==> src/rtl/bcd_timer_if.sv <==
// Control/status bundle for bcd_timer: load/run controls in, packed HH:MM:SS time and event flags out.
interface bcd_timer_if;
    logic        load;
    logic [31:0] load_val;
    logic        run;
    logic        mode;
    logic [31:0] value;
    logic        done;
    logic        expire;
    logic        load_err;

    modport master (output load, load_val, run, mode, input value, done, expire, load_err);
    modport slave  (input load, load_val, run, mode, output value, done, expire, load_err);
endinterface

==> src/rtl/bcd_timer.sv <==
// HH:MM:SS BCD countdown / count-up timer with prescaled one-second tick,
// validated preset load, pause/resume and optional auto-reload on expiry.
module bcd_timer #(
    parameter int TICK_DIV    = 100000000,
    parameter bit AUTO_RELOAD = 1'b0
) (
    input  logic       clk,
    input  logic       rst_n,
    bcd_timer_if.slave bus
);
    localparam int            PW   = $clog2(TICK_DIV);
    localparam logic [PW-1:0] PMAX = PW'(TICK_DIV - 1);

    localparam logic [1:0] S_IDLE  = 2'd0;
    localparam logic [1:0] S_RUN   = 2'd1;
    localparam logic [1:0] S_PAUSE = 2'd2;
    localparam logic [1:0] S_DONE  = 2'd3;

    // Per-digit maximum, packed {hr_10,hr_1,min_10,min_1,sec_10,sec_1}.
    localparam logic [23:0] LIM = 24'h995959;

    logic [1:0]    state;
    logic [23:0]   preset, cur, nxt, ld_dig, end_val, reload_val;
    logic [PW-1:0] presc;
    logic          mode_q, armed, expire_q, load_err_q;
    logic          ld_ok, at_end, tick;
    logic          unused_filler;

    function automatic logic [23:0] bcd_step(input logic [23:0] d, input logic up);
        logic [23:0] r;
        logic        c;
        r = d;
        c = 1'b1;
        for (int i = 0; i < 6; i++) begin
            if (c) begin
                if (up) begin
                    if (d[i*4 +: 4] == LIM[i*4 +: 4]) r[i*4 +: 4] = 4'd0;
                    else begin r[i*4 +: 4] = d[i*4 +: 4] + 4'd1; c = 1'b0; end
                end else begin
                    if (d[i*4 +: 4] == 4'd0) r[i*4 +: 4] = LIM[i*4 +: 4];
                    else begin r[i*4 +: 4] = d[i*4 +: 4] - 4'd1; c = 1'b0; end
                end
            end
        end
        return r;
    endfunction

    assign ld_dig        = {bus.load_val[31:24], bus.load_val[19:12], bus.load_val[7:0]};
    assign unused_filler = ^{bus.load_val[23:20], bus.load_val[11:8]};

    always_comb begin
        ld_ok = 1'b1;
        for (int i = 0; i < 6; i++)
            if (ld_dig[i*4 +: 4] > LIM[i*4 +: 4]) ld_ok = 1'b0;
    end

    assign end_val    = mode_q ? preset : 24'd0;
    assign reload_val = mode_q ? 24'd0  : preset;
    assign at_end     = (cur == end_val);
    assign tick       = (presc == PMAX);
    assign nxt        = bcd_step(cur, mode_q);

    always_ff @(posedge clk or negedge rst_n) begin
        if (!rst_n) begin
            state      <= S_IDLE;
            preset     <= '0;
            cur        <= '0;
            mode_q     <= 1'b0;
            presc      <= '0;
            armed      <= 1'b0;
            expire_q   <= 1'b0;
            load_err_q <= 1'b0;
        end else begin
            expire_q   <= 1'b0;
            load_err_q <= 1'b0;
            if (bus.load) begin
                if (ld_ok) begin
                    preset <= ld_dig;
                    mode_q <= bus.mode;
                    cur    <= bus.mode ? 24'd0 : ld_dig;
                    presc  <= '0;
                    state  <= S_IDLE;
                    armed  <= 1'b1;
                end else begin
                    load_err_q <= 1'b1;
                end
            end else begin
                case (state)
                    // armed keeps a post-reset block parked until software reloads it
                    S_IDLE:  if (bus.run && armed) state <= S_RUN;
                    S_PAUSE: if (bus.run) state <= S_RUN;
                    S_RUN: begin
                        if (at_end) begin
                            // already at the end value on entry: expire without a tick
                            if (!expire_q) begin
                                expire_q <= 1'b1;
                                if (AUTO_RELOAD) begin
                                    cur   <= reload_val;
                                    presc <= '0;
                                end else begin
                                    state <= S_DONE;
                                end
                            end
                        end else if (!bus.run) begin
                            state <= S_PAUSE;
                        end else if (tick) begin
                            presc <= '0;
                            if (nxt == end_val) begin
                                expire_q <= 1'b1;
                                if (AUTO_RELOAD) cur <= reload_val;
                                else begin
                                    cur   <= nxt;
                                    state <= S_DONE;
                                end
                            end else begin
                                cur <= nxt;
                            end
                        end else begin
                            presc <= presc + PW'(1);
                        end
                    end
                    default: ;
                endcase
            end
        end
    end

    assign bus.value    = {cur[23:16], 4'hf, cur[15:8], 4'hf, cur[7:0]};
    assign bus.done     = (state == S_DONE);
    assign bus.expire   = expire_q;
    assign bus.load_err = load_err_q;

endmodule

==> src/flat_wrapper.sv <==
// flat-port wrapper written by rule: the top's interface ports become plain ports
module bcd_timer_flat 
#(
    parameter int TICK_DIV    = 100000000,
    parameter bit AUTO_RELOAD = 1'b0
)
  (clk, rst_n, bus_load, bus_load_val, bus_run, bus_mode, bus_value, bus_done, bus_expire, bus_load_err);
  bcd_timer_if bus_i ();
  input  logic clk;
  input  logic rst_n;
  input wire logic [$bits(bus_i.load)-1:0] bus_load;
  input wire logic [$bits(bus_i.load_val)-1:0] bus_load_val;
  input wire logic [$bits(bus_i.run)-1:0] bus_run;
  input wire logic [$bits(bus_i.mode)-1:0] bus_mode;
  output wire logic [$bits(bus_i.value)-1:0] bus_value;
  output wire logic [$bits(bus_i.done)-1:0] bus_done;
  output wire logic [$bits(bus_i.expire)-1:0] bus_expire;
  output wire logic [$bits(bus_i.load_err)-1:0] bus_load_err;
  assign bus_i.load = bus_load;
  assign bus_i.load_val = bus_load_val;
  assign bus_i.run = bus_run;
  assign bus_i.mode = bus_mode;
  assign bus_value = bus_i.value;
  assign bus_done = bus_i.done;
  assign bus_expire = bus_i.expire;
  assign bus_load_err = bus_i.load_err;
  bcd_timer #(.TICK_DIV(TICK_DIV), .AUTO_RELOAD(AUTO_RELOAD)) u_core (.clk(clk), .rst_n(rst_n), .bus(bus_i));
endmodule
==> config.mk <==
export PLATFORM = ihp-sg13g2
export DESIGN_NAME = bcd_timer_flat
export DESIGN_NICKNAME = d
export VERILOG_FILES = /design/src/rtl/bcd_timer_if.sv /design/src/rtl/bcd_timer.sv /design/src/flat_wrapper.sv
export SDC_FILE = /design/constraint.sdc
export NUM_CORES = 1
export LEC_CHECK = 0
export BUFFER_PORTS_ARGS = -buffer_cell sg13g2_buf_1
export CELL_PAD_IN_SITES_DETAIL_PLACEMENT = 1
export CELL_PAD_IN_SITES_GLOBAL_PLACEMENT = 1
export CORE_ASPECT_RATIO = 0.9
export CORE_UTILIZATION = 51
export CTS_CLUSTER_SIZE = 5
export DETAILED_ROUTE_END_ITERATION = 10
export MAX_ROUTING_LAYER = Metal4
export PLACE_DENSITY_LB_ADDON = 0.05
export SKIP_CTS_REPAIR_TIMING = 1
export SLEW_MARGIN = 20
export SYNTH_ARGS = -nofsm -noshare
export SYNTH_HDL_FRONTEND = slang
export SYNTH_SLANG_ARGS = --single-unit
==> constraint.sdc <==
create_clock -name clk -period 2.98 [get_ports clk]
set_input_delay 0.298 -clock clk [delete_from_list [all_inputs] [get_ports clk]]
set_output_delay 0.298 -clock clk [all_outputs]
set_load 0.05 [all_outputs]
==> flow_summary_export.csv, run 1 <==
group,metric,value,unit
outcome,status,"finished with violations",
outcome,violations,"fanout limit",
pwr,sw_frac_of_total,35.3,%
timing,skew,0.00579,ns
global_route,grtUsagemetal2,27.9,%
die,num_rows,38,
critical_path,slowest_stage,"and4_1",
place,dp_slack,0.368,ns
routing,post_drt_wl_per_cell,31.6,um
synth,ys.flop_type,"dfrbpq_1",
critical_path,crit_chain,"buf_1 -> buf_1 -> nand3_1 -> a21oi_2 -> and4_1 -> buf_1 -> xnor2_1 -> mux2_1 -> o21ai_1 -> nand4_1 -> nor4_2 -> a21oi_2 -> mux2_1",
layout,final_cell_mix,"buf_1 (152), o21ai_1 (86), dfrbpq_1 (81)",
clocking,cts_tree,"built",
global_route,grt_max_degree,17,
timing,tightestPinTransition,0.493,ns
layout,syn2layout_area_growth,7.00,%
routing,metal2_length,15.1,mm
critical_path,worst-path-max-fanout,7,
timing,rsz0062_at_grt,"false",
critical_path,critical_path_required,3.16,ns
global_route,grt_pass1_wl,48.3,mm
clocking,cts_root_buffer,"buf_8",
die,design.die.area,35800,um2
synth,synth_area,12100,um2
layout,final_common_cell,"buf_1",
routing,wl_metal4,1.33,mm
synth,ys_ff_latch,81,
global_route,grt.total_usage,16.1,%
synth,ys_seq_area_share,32.7,%
pwr,internal_power,3240,uW
critical_path,cp_common_cell,"buf_1",
global_route,grtUsagemetal4,0.490,%
timing,timing.final.ws_setup,0.301,ns
min_path,hp-class,"input pin to register",
timing,slew_headroom,80.3,%
critical_path,critPathCaptureType,"register",
timing,finalMaxSlewViolations,0,
routing,wl,30.4,mm
place,dp_cells,931,
die,core-area,23300,um2
layout,fin_nets,987,
clocking,cts_buffers,17,
pwr,p_switching,1770,uW
timing,fin_crit_sh,89.9,%
place,io_buffers,55,
synth,syn_avg_cell_area,13.9,um2
place,hpwlAfterDp,24.0,mm
layout,layout-drive-gt1-share,3.74,%
timing,finalSetupTns,0,ns
critical_path,worstSetupPathType,"register to register",
timing,hold_violations,0,
routing,first_iter_violations,469,
clocking,clkTransAtPathRegs,0.03,ns
pwr,clkPwrFrac,24.4,%
die,io-pin-count,72,
flow_run,drv_cap,0,
die,initial_utilization,52.0,%
clocking,htree_levels,4,
global_route,grt_util_metal3,19.0,%
die,chipHeight,181,um
pwr,pwr-share-seq,39.4,%
global_route,grt_pass1_vias,6877,
critical_path,arrival,2.86,ns
critical_path,startpoint_type,"register",
clocking,clk_latency,0.30,ns
routing,remaining_drc_errors,0,
routing,dr_wl_metal3,14.0,mm
pwr,max-vdd-ir-drop,6820,uV
die,taps,0,
timing,max_freq,373,MHz
pwr,combPwrFrac,36.2,%
layout,fill_cells,1671,
clocking,clockBufferDepth,2,
critical_path,critPathMaxStageDelay,0.32,ns
timing,hold_slack,0.205,ns
layout,fin_cells,963,
synth,synthCells,871,
global_route,grt_busiest_layer,"Metal2",
routing,dr.pass1.iters,4,
routing,drt.antenna.violating_nets,0,
synth,yosys_warnings,1,
routing,routed_via_density,6.71,
timing,fin_crit,2.68,ns
global_route,grt_antenna_before_repair,0,
timing,setup_viol,0,
synth,synth_cell_type_count,39,
routing,dr_total_vias,6462,
layout,diodes,0,
clocking,clkSinkCount,81,
die,die_w,198,um
place,place_congestion,0.648,
layout,final_util,55.7,%
pwr,p_per_area,387,nW/um2
pwr,p_leak,0.608,uW
global_route,overflow,0,
timing,drv_fanout,1,
-- cells in the mapped netlist (10+ instances only) --
cell type	count	area share, %
buf_1	37	2.2
inv_1	31	1.4
or2_1	10	0.75
a22oi_1	38	3.4
and2_1	36	2.7
nand2_1	59	3.5
buf_2	30	2.2
nor4_1	14	1.3
buf_4	24	2.9
nand3_1	31	2.3
o21ai_1	86	6.4
dfrbpq_1	81	33
nor3_1	17	1.3
nor2b_1	30	2.2
xor2_1	26	3.1
and3_1	12	1.3
xnor2_1	29	3.5
nand4_1	29	2.6
nor2_1	79	4.7
a21oi_1	41	3.1
nand2b_1	24	1.8
mux2_1	28	4.2
a221oi_1	16	1.9
-- cells by family after synthesis --
group	count (synthesis)	synth area share (%)
compound gates	193	16.1
xor+xnor	55	6.59
buf+inv	134	11.0
flops	81	32.7
mux	29	4.51
other cells	1	0.0599
simple gates	378	28.9
-- state kept, by name, summed over array words and instances, names as in the netlist --
register             flops
u_core.presc            27
u_core.cur              24
u_core.preset           24
u_core.state             2
u_core.armed             1
u_core.bus.expire        1
u_core.bus.load_err      1
u_core.mode_q            1
-- metal layers --
| metal | vias up | share of wire, % |
|---|---|---|
| Metal1 | 3239 | - |
| Metal5 | - | 0 |
| Metal3 | 143 | 46 |
| Metal2 | 3080 | 50 |
| Metal4 | 0 | 4.4 |
-- critical path: cells and delay by family (launching register included) --
kind	cells	cell delay, ns
multiplexers	2	0.34
AO/OA/AOI/OAI	3	0.40
XOR/XNOR	1	0.14
flip-flops	1	0.30
buffers and inverters	3	0.54
AND/OR/NAND/NOR	4	0.84
-- layout make-up --
class | count | area (um2) | share of cell area (%)
clock buffer | 17 | 749 | 5.78
clock inverter | 15 | 81.6 | 0.629
sequential | 81 | 3970 | 30.6
inverter | 34 | 194 | 1.50
tie | 8 | 58.1 | 0.448
multi-input combinational | 655 | 6810 | 52.5
timing repair buffer | 153 | 1110 | 8.57
-- path summary, 6_finish.rpt --
path                                          end             start  cells after the start  slack (ns)
worst max-delay path              u_core.state[0]     u_core.mode_q                     13        0.30
worst min-delay path            u_core.preset[16]  bus_load_val[24]                      2        0.21
worst max register to register    u_core.state[0]     u_core.mode_q                     13        0.30
worst min register to register       u_core.armed      u_core.armed                      1        0.29
max in group asynchronous        u_core.presc[26]             rst_n                      4        1.87
min in group asynchronous         u_core.presc[3]             rst_n                      1        0.29
-- through the flow --
step	area [um2]	total power [uW]
after floorplan	12200	3440
after global placement	12100	3710
after detailed placement	12100	3780
after CTS	13000	5020
after global routing	13000	5300
final	13000	5010
-- power by group through the flow --
| stage | Combinational [uW] | Sequential, uW | Clock (uW) |
|---|---|---|---|
| floorplan | 1400 | 2040 | 0 |
| global placement | 1740 | 1970 | 0 |
| detailed placement | 1800 | 1980 | 0 |
| CTS | 1810 | 1970 | 1240 |
| global route | 2000 | 2000 | 1290 |
| finish | 1820 | 1980 | 1220 |
(Power assumes the default switching activity.)
==> run 2, diff against run 1 <==
==> constraint.sdc (replaced) <==
create_clock -name clk -period 2.98 [get_ports clk]
set_input_delay 0.149 -clock clk [delete_from_list [all_inputs] [get_ports clk]]
set_output_delay 0.149 -clock clk [all_outputs]
set_load 0.05 [all_outputs]
==> flow_summary_export.csv, run 2 (synthesis results as in run 1) <==
group,metric,value,unit
outcome,status,"finished with violations",
outcome,violations,"fanout limit",
clocking,clockBufferDepth,2,
pwr,p_switching,1790,uW
min_path,hold_start,"bus_load_val[4]",
routing,dr.pass1.iters,5,
timing,drv_fanout,1,
timing,slew_headroom,76.9,%
clocking,htree_levels,4,
die,core-area,23300,um2
layout,diodes,0,
min_path,hp-class,"input pin to register",
timing,fin_crit_sh,87.0,%
critical_path,slowest_stage,"and4_1",
place,place_congestion,0.647,
min_path,hold_path_end,"u_core.cur[4]",
critical_path,cp_common_cell,"buf_1",
layout,largest_registers,"u_core.presc x27, u_core.cur x24, u_core.preset x24",
pwr,internal_power,3240,uW
layout,final_cell_mix,"buf_1 (151), o21ai_1 (86), dfrbpq_1 (81)",
pwr,sw_frac_of_total,35.6,%
global_route,grt.total_usage,16.0,%
pwr,max-vdd-ir-drop,5160,uV
routing,wl,30.7,mm
critical_path,startpoint_type,"register",
timing,tightestPinTransition,0.580,ns
die,io-pin-count,72,
routing,dr_total_vias,6486,
layout,fin_nets,986,
timing,finalSetupTns,0,ns
clocking,clkTransAtPathRegs,0.03,ns
layout,largest_reg_flops,27,
critical_path,startpoint,"u_core.mode_q",
die,chipHeight,181,um
pwr,clkPwrFrac,24.3,%
routing,remaining_drc_errors,0,
timing,setup_viol,0,
global_route,overflow,0,
critical_path,reg2reg_from,"u_core.mode_q",
critical_path,rr_endpoint,"u_core.state[0]",
clocking,cts_tree,"built",
die,num_rows,38,
critical_path,crit_chain,"buf_1 -> buf_1 -> nand3_1 -> a21oi_2 -> and4_1 -> buf_1 -> xnor2_1 -> mux2_1 -> o21ai_1 -> nand4_1 -> nor4_2 -> a21oi_2 -> mux2_1",
place,hpwlAfterDp,24.2,mm
layout,layout-drive-gt1-share,3.74,%
timing,max_freq,386,MHz
flow_run,drv_cap,0,
pwr,pwr-share-seq,38.9,%
critical_path,critical_path_required,3.16,ns
timing,hold_violations,0,
routing,first_iter_violations,492,
layout,final_common_cell,"buf_1",
timing,fin_crit,2.59,ns
die,initial_utilization,52.0,%
critical_path,worst-path-max-fanout,8,
global_route,grt_pass1_wl,48.1,mm
clocking,cts_root_buffer,"buf_8",
timing,finalMaxSlewViolations,0,
timing,rsz0062_at_grt,"false",
layout,final_util,55.6,%
timing,skew,0.0100,ns
routing,drt.antenna.violating_nets,0,
routing,post_drt_wl_per_cell,31.9,um
critical_path,r2r_cells,13,
pwr,p_per_area,389,nW/um2
critical_path,arrival,2.78,ns
critical_path,critPathMaxStageDelay,0.32,ns
critical_path,critPathCaptureType,"register",
die,die_w,198,um
place,io_buffers,55,
clocking,cts_buffers,17,
critical_path,worstSetupPathType,"register to register",
global_route,grt_pass1_vias,6861,
min_path,hold_path_depth,3,
pwr,combPwrFrac,36.8,%
pwr,p_leak,0.611,uW
die,design.die.area,35800,um2
die,taps,0,
routing,routed_via_density,6.74,
clocking,clk_latency,0.31,ns
critical_path,rrSetupSlack,0.39,ns
layout,top_register,"u_core.presc",
layout,syn2layout_area_growth,6.95,%
clocking,clkSinkCount,81,
global_route,grt_max_degree,17,
global_route,grt_antenna_before_repair,0,
[run 2: cell types whose count changed in the layout (fill, tap and decap cells not counted)]
cell   change
buf_1      -1
[run 2: how the worst max path moves through the flow]
stage / endpoint / slack, ns / cells past startpoint
2_1_floorplan: u_core.state[0] / 0.97 / 11
3_3_place_gp: u_core.state[0] / 0.51 / 12
3_5_place_dp: u_core.state[1] / 0.50 / 13
4_1_cts: u_core.state[1] / 0.44 / 12
5_1_grt: u_core.state[1] / 0.22 / 13
6_report: u_core.state[0] / 0.39 / 13
[run 2: worst max-delay path, delay by kind of cell, from the launching register on]
kind | cells | cell delay, ns
simple gates | 4 | 0.85
buf+inv | 3 | 0.51
compound gates | 3 | 0.40
mux | 2 | 0.35
flops | 1 | 0.22
xor+xnor | 1 | 0.14
[run 2: through the flow]
step	std cells	power, uW	setup slack, ns	hold slack, ns	area, um2
after global routing	962	5310	0.219	0.0109	13000
final	962	5040	0.387	0.0486	13000
after CTS	962	5030	0.437	0.0163	13000
after detailed placement	930	3790	0.501	0.284	12100
after global placement	930	3710	0.507	0.276	12100
after floorplan	878	3440	0.974	0.245	12200
[run 2: final cells by class]
class                      instances  area (um2)
clock inverter                    15        81.6
fill                            1661       10300
multi-input combinational        655        6810
inverter                          34         194
sequential                        81        3970
clock buffer                      17         749
tie                                8        58.1
timing repair buffer             152        1100
[run 2: power by group through the flow]
stage               Sequential (uW)  Combinational, uW  Clock, uW
floorplan                      2040               1400          0
global placement               1950               1750          0
detailed placement             1970               1820          0
CTS                            1960               1830       1230
global route                   1990               2040       1280
finish                         1960               1850       1230
[run 2: layer usage]
metal	GRT usage (%)	up-vias	wire length (um)
Metal1	-	3240	-
Metal2	27.9	3111	15700
Metal3	19.1	135	14300
Metal4	0.135	0	688
Metal5	-	-	0
==> run 3, diff against run 2 <==
--- a/config.mk
+++ b/config.mk
@@ -9,6 +9,7 @@
 export CELL_PAD_IN_SITES_DETAIL_PLACEMENT = 1
 export CELL_PAD_IN_SITES_GLOBAL_PLACEMENT = 1
 export CORE_ASPECT_RATIO = 0.9
+export CORE_MARGIN = 20
 export CORE_UTILIZATION = 51
 export CTS_CLUSTER_SIZE = 5
 export DETAILED_ROUTE_END_ITERATION = 10
==> flow_summary_export.csv, run 3 (synthesis results as in run 1) <==
group,metric,value,unit
timing,setup_viol,0,
pwr,p_leak,0.570,uW
routing,highest_layer,"Metal4",
pwr,sw_frac_of_total,35.5,%
routing,post_drt_wl_per_cell,32.6,um
critical_path,worstSetupPathType,"register to register",
critical_path,rr_endpoint,"u_core.cur[3]",
pwr,clkPwrFrac,24.0,%
timing,hold_violations,0,
clocking,clk_latency,0.31,ns
routing,dr_wl_metal3,14.5,mm
pwr,pwr-share-seq,39.4,%
global_route,grt.total_usage,15.7,%
critical_path,critical_path_required,3.14,ns
pwr,max-vdd-ir-drop,6760,uV
routing,routed_via_density,6.81,
outcome,status,"finished with violations",
pwr,p_per_area,388,nW/um2
layout,fill_cells,1638,
global_route,grt_pass1_wl,48.8,mm
place,io_buffers,55,
critical_path,startpoint_type,"register",
timing,fin_crit,2.63,ns
place,hpwlAfterDp,24.8,mm
timing,tightestPinTransition,0.552,ns
routing,drt.antenna.violating_nets,0,
global_route,overflow,0,
clocking,htree_levels,4,
layout,largest_registers,"u_core.presc x27, u_core.cur x24, u_core.preset x24",
layout,top_register,"u_core.presc",
critical_path,reg2reg_from,"u_core.mode_q",
layout,layout-drive-gt1-share,3.85,%
die,chipHeight,186,um
routing,wl,31.3,mm
routing,first_iter_violations,422,
clocking,clockBufferDepth,2,
routing,dr.pass1.iters,4,
pwr,combPwrFrac,36.6,%
critical_path,startpoint,"u_core.mode_q",
die,num_rows,37,
routing,wl_metal4,1.12,mm
timing,skew,0.0151,ns
critical_path,crit_path_end,"u_core.cur[3]",
timing,drv_fanout,1,
clocking,cts_tree,"built",
timing,max_freq,380,MHz
die,design.die.area,37700,um2
global_route,grt_pass1_vias,6915,
place,place_congestion,0.662,
global_route,grt_max_degree,17,
clocking,clkTransAtPathRegs,0.03,ns
routing,dr_total_vias,6547,
critical_path,r2r_cells,12,
routing,metal2_length,15.7,mm
pwr,internal_power,3240,uW
die,io-pin-count,72,
clocking,clkSinkCount,81,
pwr,p_total,5030,uW
timing,finalSetupTns,0,ns
die,die_w,203,um
layout,syn2layout_area_growth,6.90,%
die,taps,0,
critical_path,critPathCaptureType,"register",
die,initial_utilization,53.4,%
min_path,hp-class,"input pin to register",
routing,remaining_drc_errors,0,
critical_path,arrival,2.79,ns
critical_path,rrSetupSlack,0.35,ns
layout,final_common_cell,"buf_1",
flow_run,drv_cap,0,
timing,fin_crit_sh,88.3,%
critical_path,worst-path-max-fanout,8,
timing,slew_headroom,78.0,%
timing,finalMaxSlewViolations,0,
timing,rsz0062_at_grt,"false",
outcome,violations,"fanout limit",
die,core-area,22700,um2
clocking,cts_buffers,17,
layout,fin_nets,985,
layout,diodes,0,
clocking,cts_root_buffer,"buf_8",
layout,final_cell_mix,"buf_1 (149), o21ai_1 (86), dfrbpq_1 (81)",
layout,largest_reg_flops,27,
global_route,grt_antenna_before_repair,0,
pwr,p_switching,1790,uW
==> run 3: changes by cell type in the layout (fill, tap and decap cells not counted), sizes merged <==
cell and change:
buf -1
==> run 3: critical path, stage by stage (launching register included) <==
cell and delay (ns):
dfrbpq_1 0.26, buf_1 0.20, buf_1 0.21, nand2_1 0.13
xor2_1 0.25, nand3_1 0.26, nor4_2 0.26, o21ai_1 0.22
and2_1 0.20, buf_1 0.19, buf_1 0.17, nor2_1 0.08
a21oi_1 0.04
==> run 3: layer usage <==
metal | GRT usage, % | vias up
Metal4 | 0.386 | 0
Metal3 | 18.1 | 153
Metal2 | 27.8 | 3157
Metal5 | - | -
Metal1 | - | 3237
==> run 3: how the worst min path moves through the flow <==
stage | start | endpoint | slack, ns | cells past startpoint
finish | bus_load_val[28] | u_core.cur[20] | 0.05 | 3
global route | bus_load_val[28] | u_core.cur[20] | 0.02 | 3
CTS | bus_load_val[28] | u_core.cur[20] | 0.02 | 3
detailed placement | u_core.armed | u_core.armed | 0.29 | 1
global placement | u_core.armed | u_core.armed | 0.28 | 1
floorplan | bus_load_val[15] | u_core.preset[11] | 0.24 | 2
==> run 3: area by class of cell <==
| cell class | instances | area (um2) | area share [%] |
|---|---|---|---|
| Sequential cell | 81 | 3970 | 30.6 |
| Tie cell | 8 | 58.1 | 0.448 |
| Clock buffer | 17 | 749 | 5.78 |
| Timing Repair Buffer | 151 | 1100 | 8.49 |
| Multi-Input combinational cell | 655 | 6810 | 52.5 |
| Clock inverter | 15 | 81.6 | 0.630 |
| Inverter | 34 | 194 | 1.50 |
==> run 3: metrics by stage <==
stage / cells / hold WS, ns / setup WS (ns) / util (%) / cell area (um2)
6_report: 961 / 0.0478 / 0.350 / 57.1 / 13000
5_1_grt: 961 / 0.0174 / 0.0921 / 57.1 / 13000
3_5_place_dp: 929 / 0.288 / 0.447 / 53.4 / 12100
4_1_cts: 961 / 0.0193 / 0.341 / 57.1 / 13000
3_3_place_gp: 929 / 0.279 / 0.523 / 53.4 / 12100
2_1_floorplan: 878 / 0.245 / 0.974 / - / 12200
==> run 3: power groups by stage <==
stage / Clock (uW) / Combinational (uW) / Sequential, uW
2_1_floorplan: 0 / 1400 / 2040
3_3_place_gp: 0 / 1740 / 1970
3_5_place_dp: 0 / 1800 / 1990
4_1_cts: 1220 / 1820 / 1980
5_1_grt: 1260 / 2010 / 2010
6_report: 1210 / 1840 / 1980
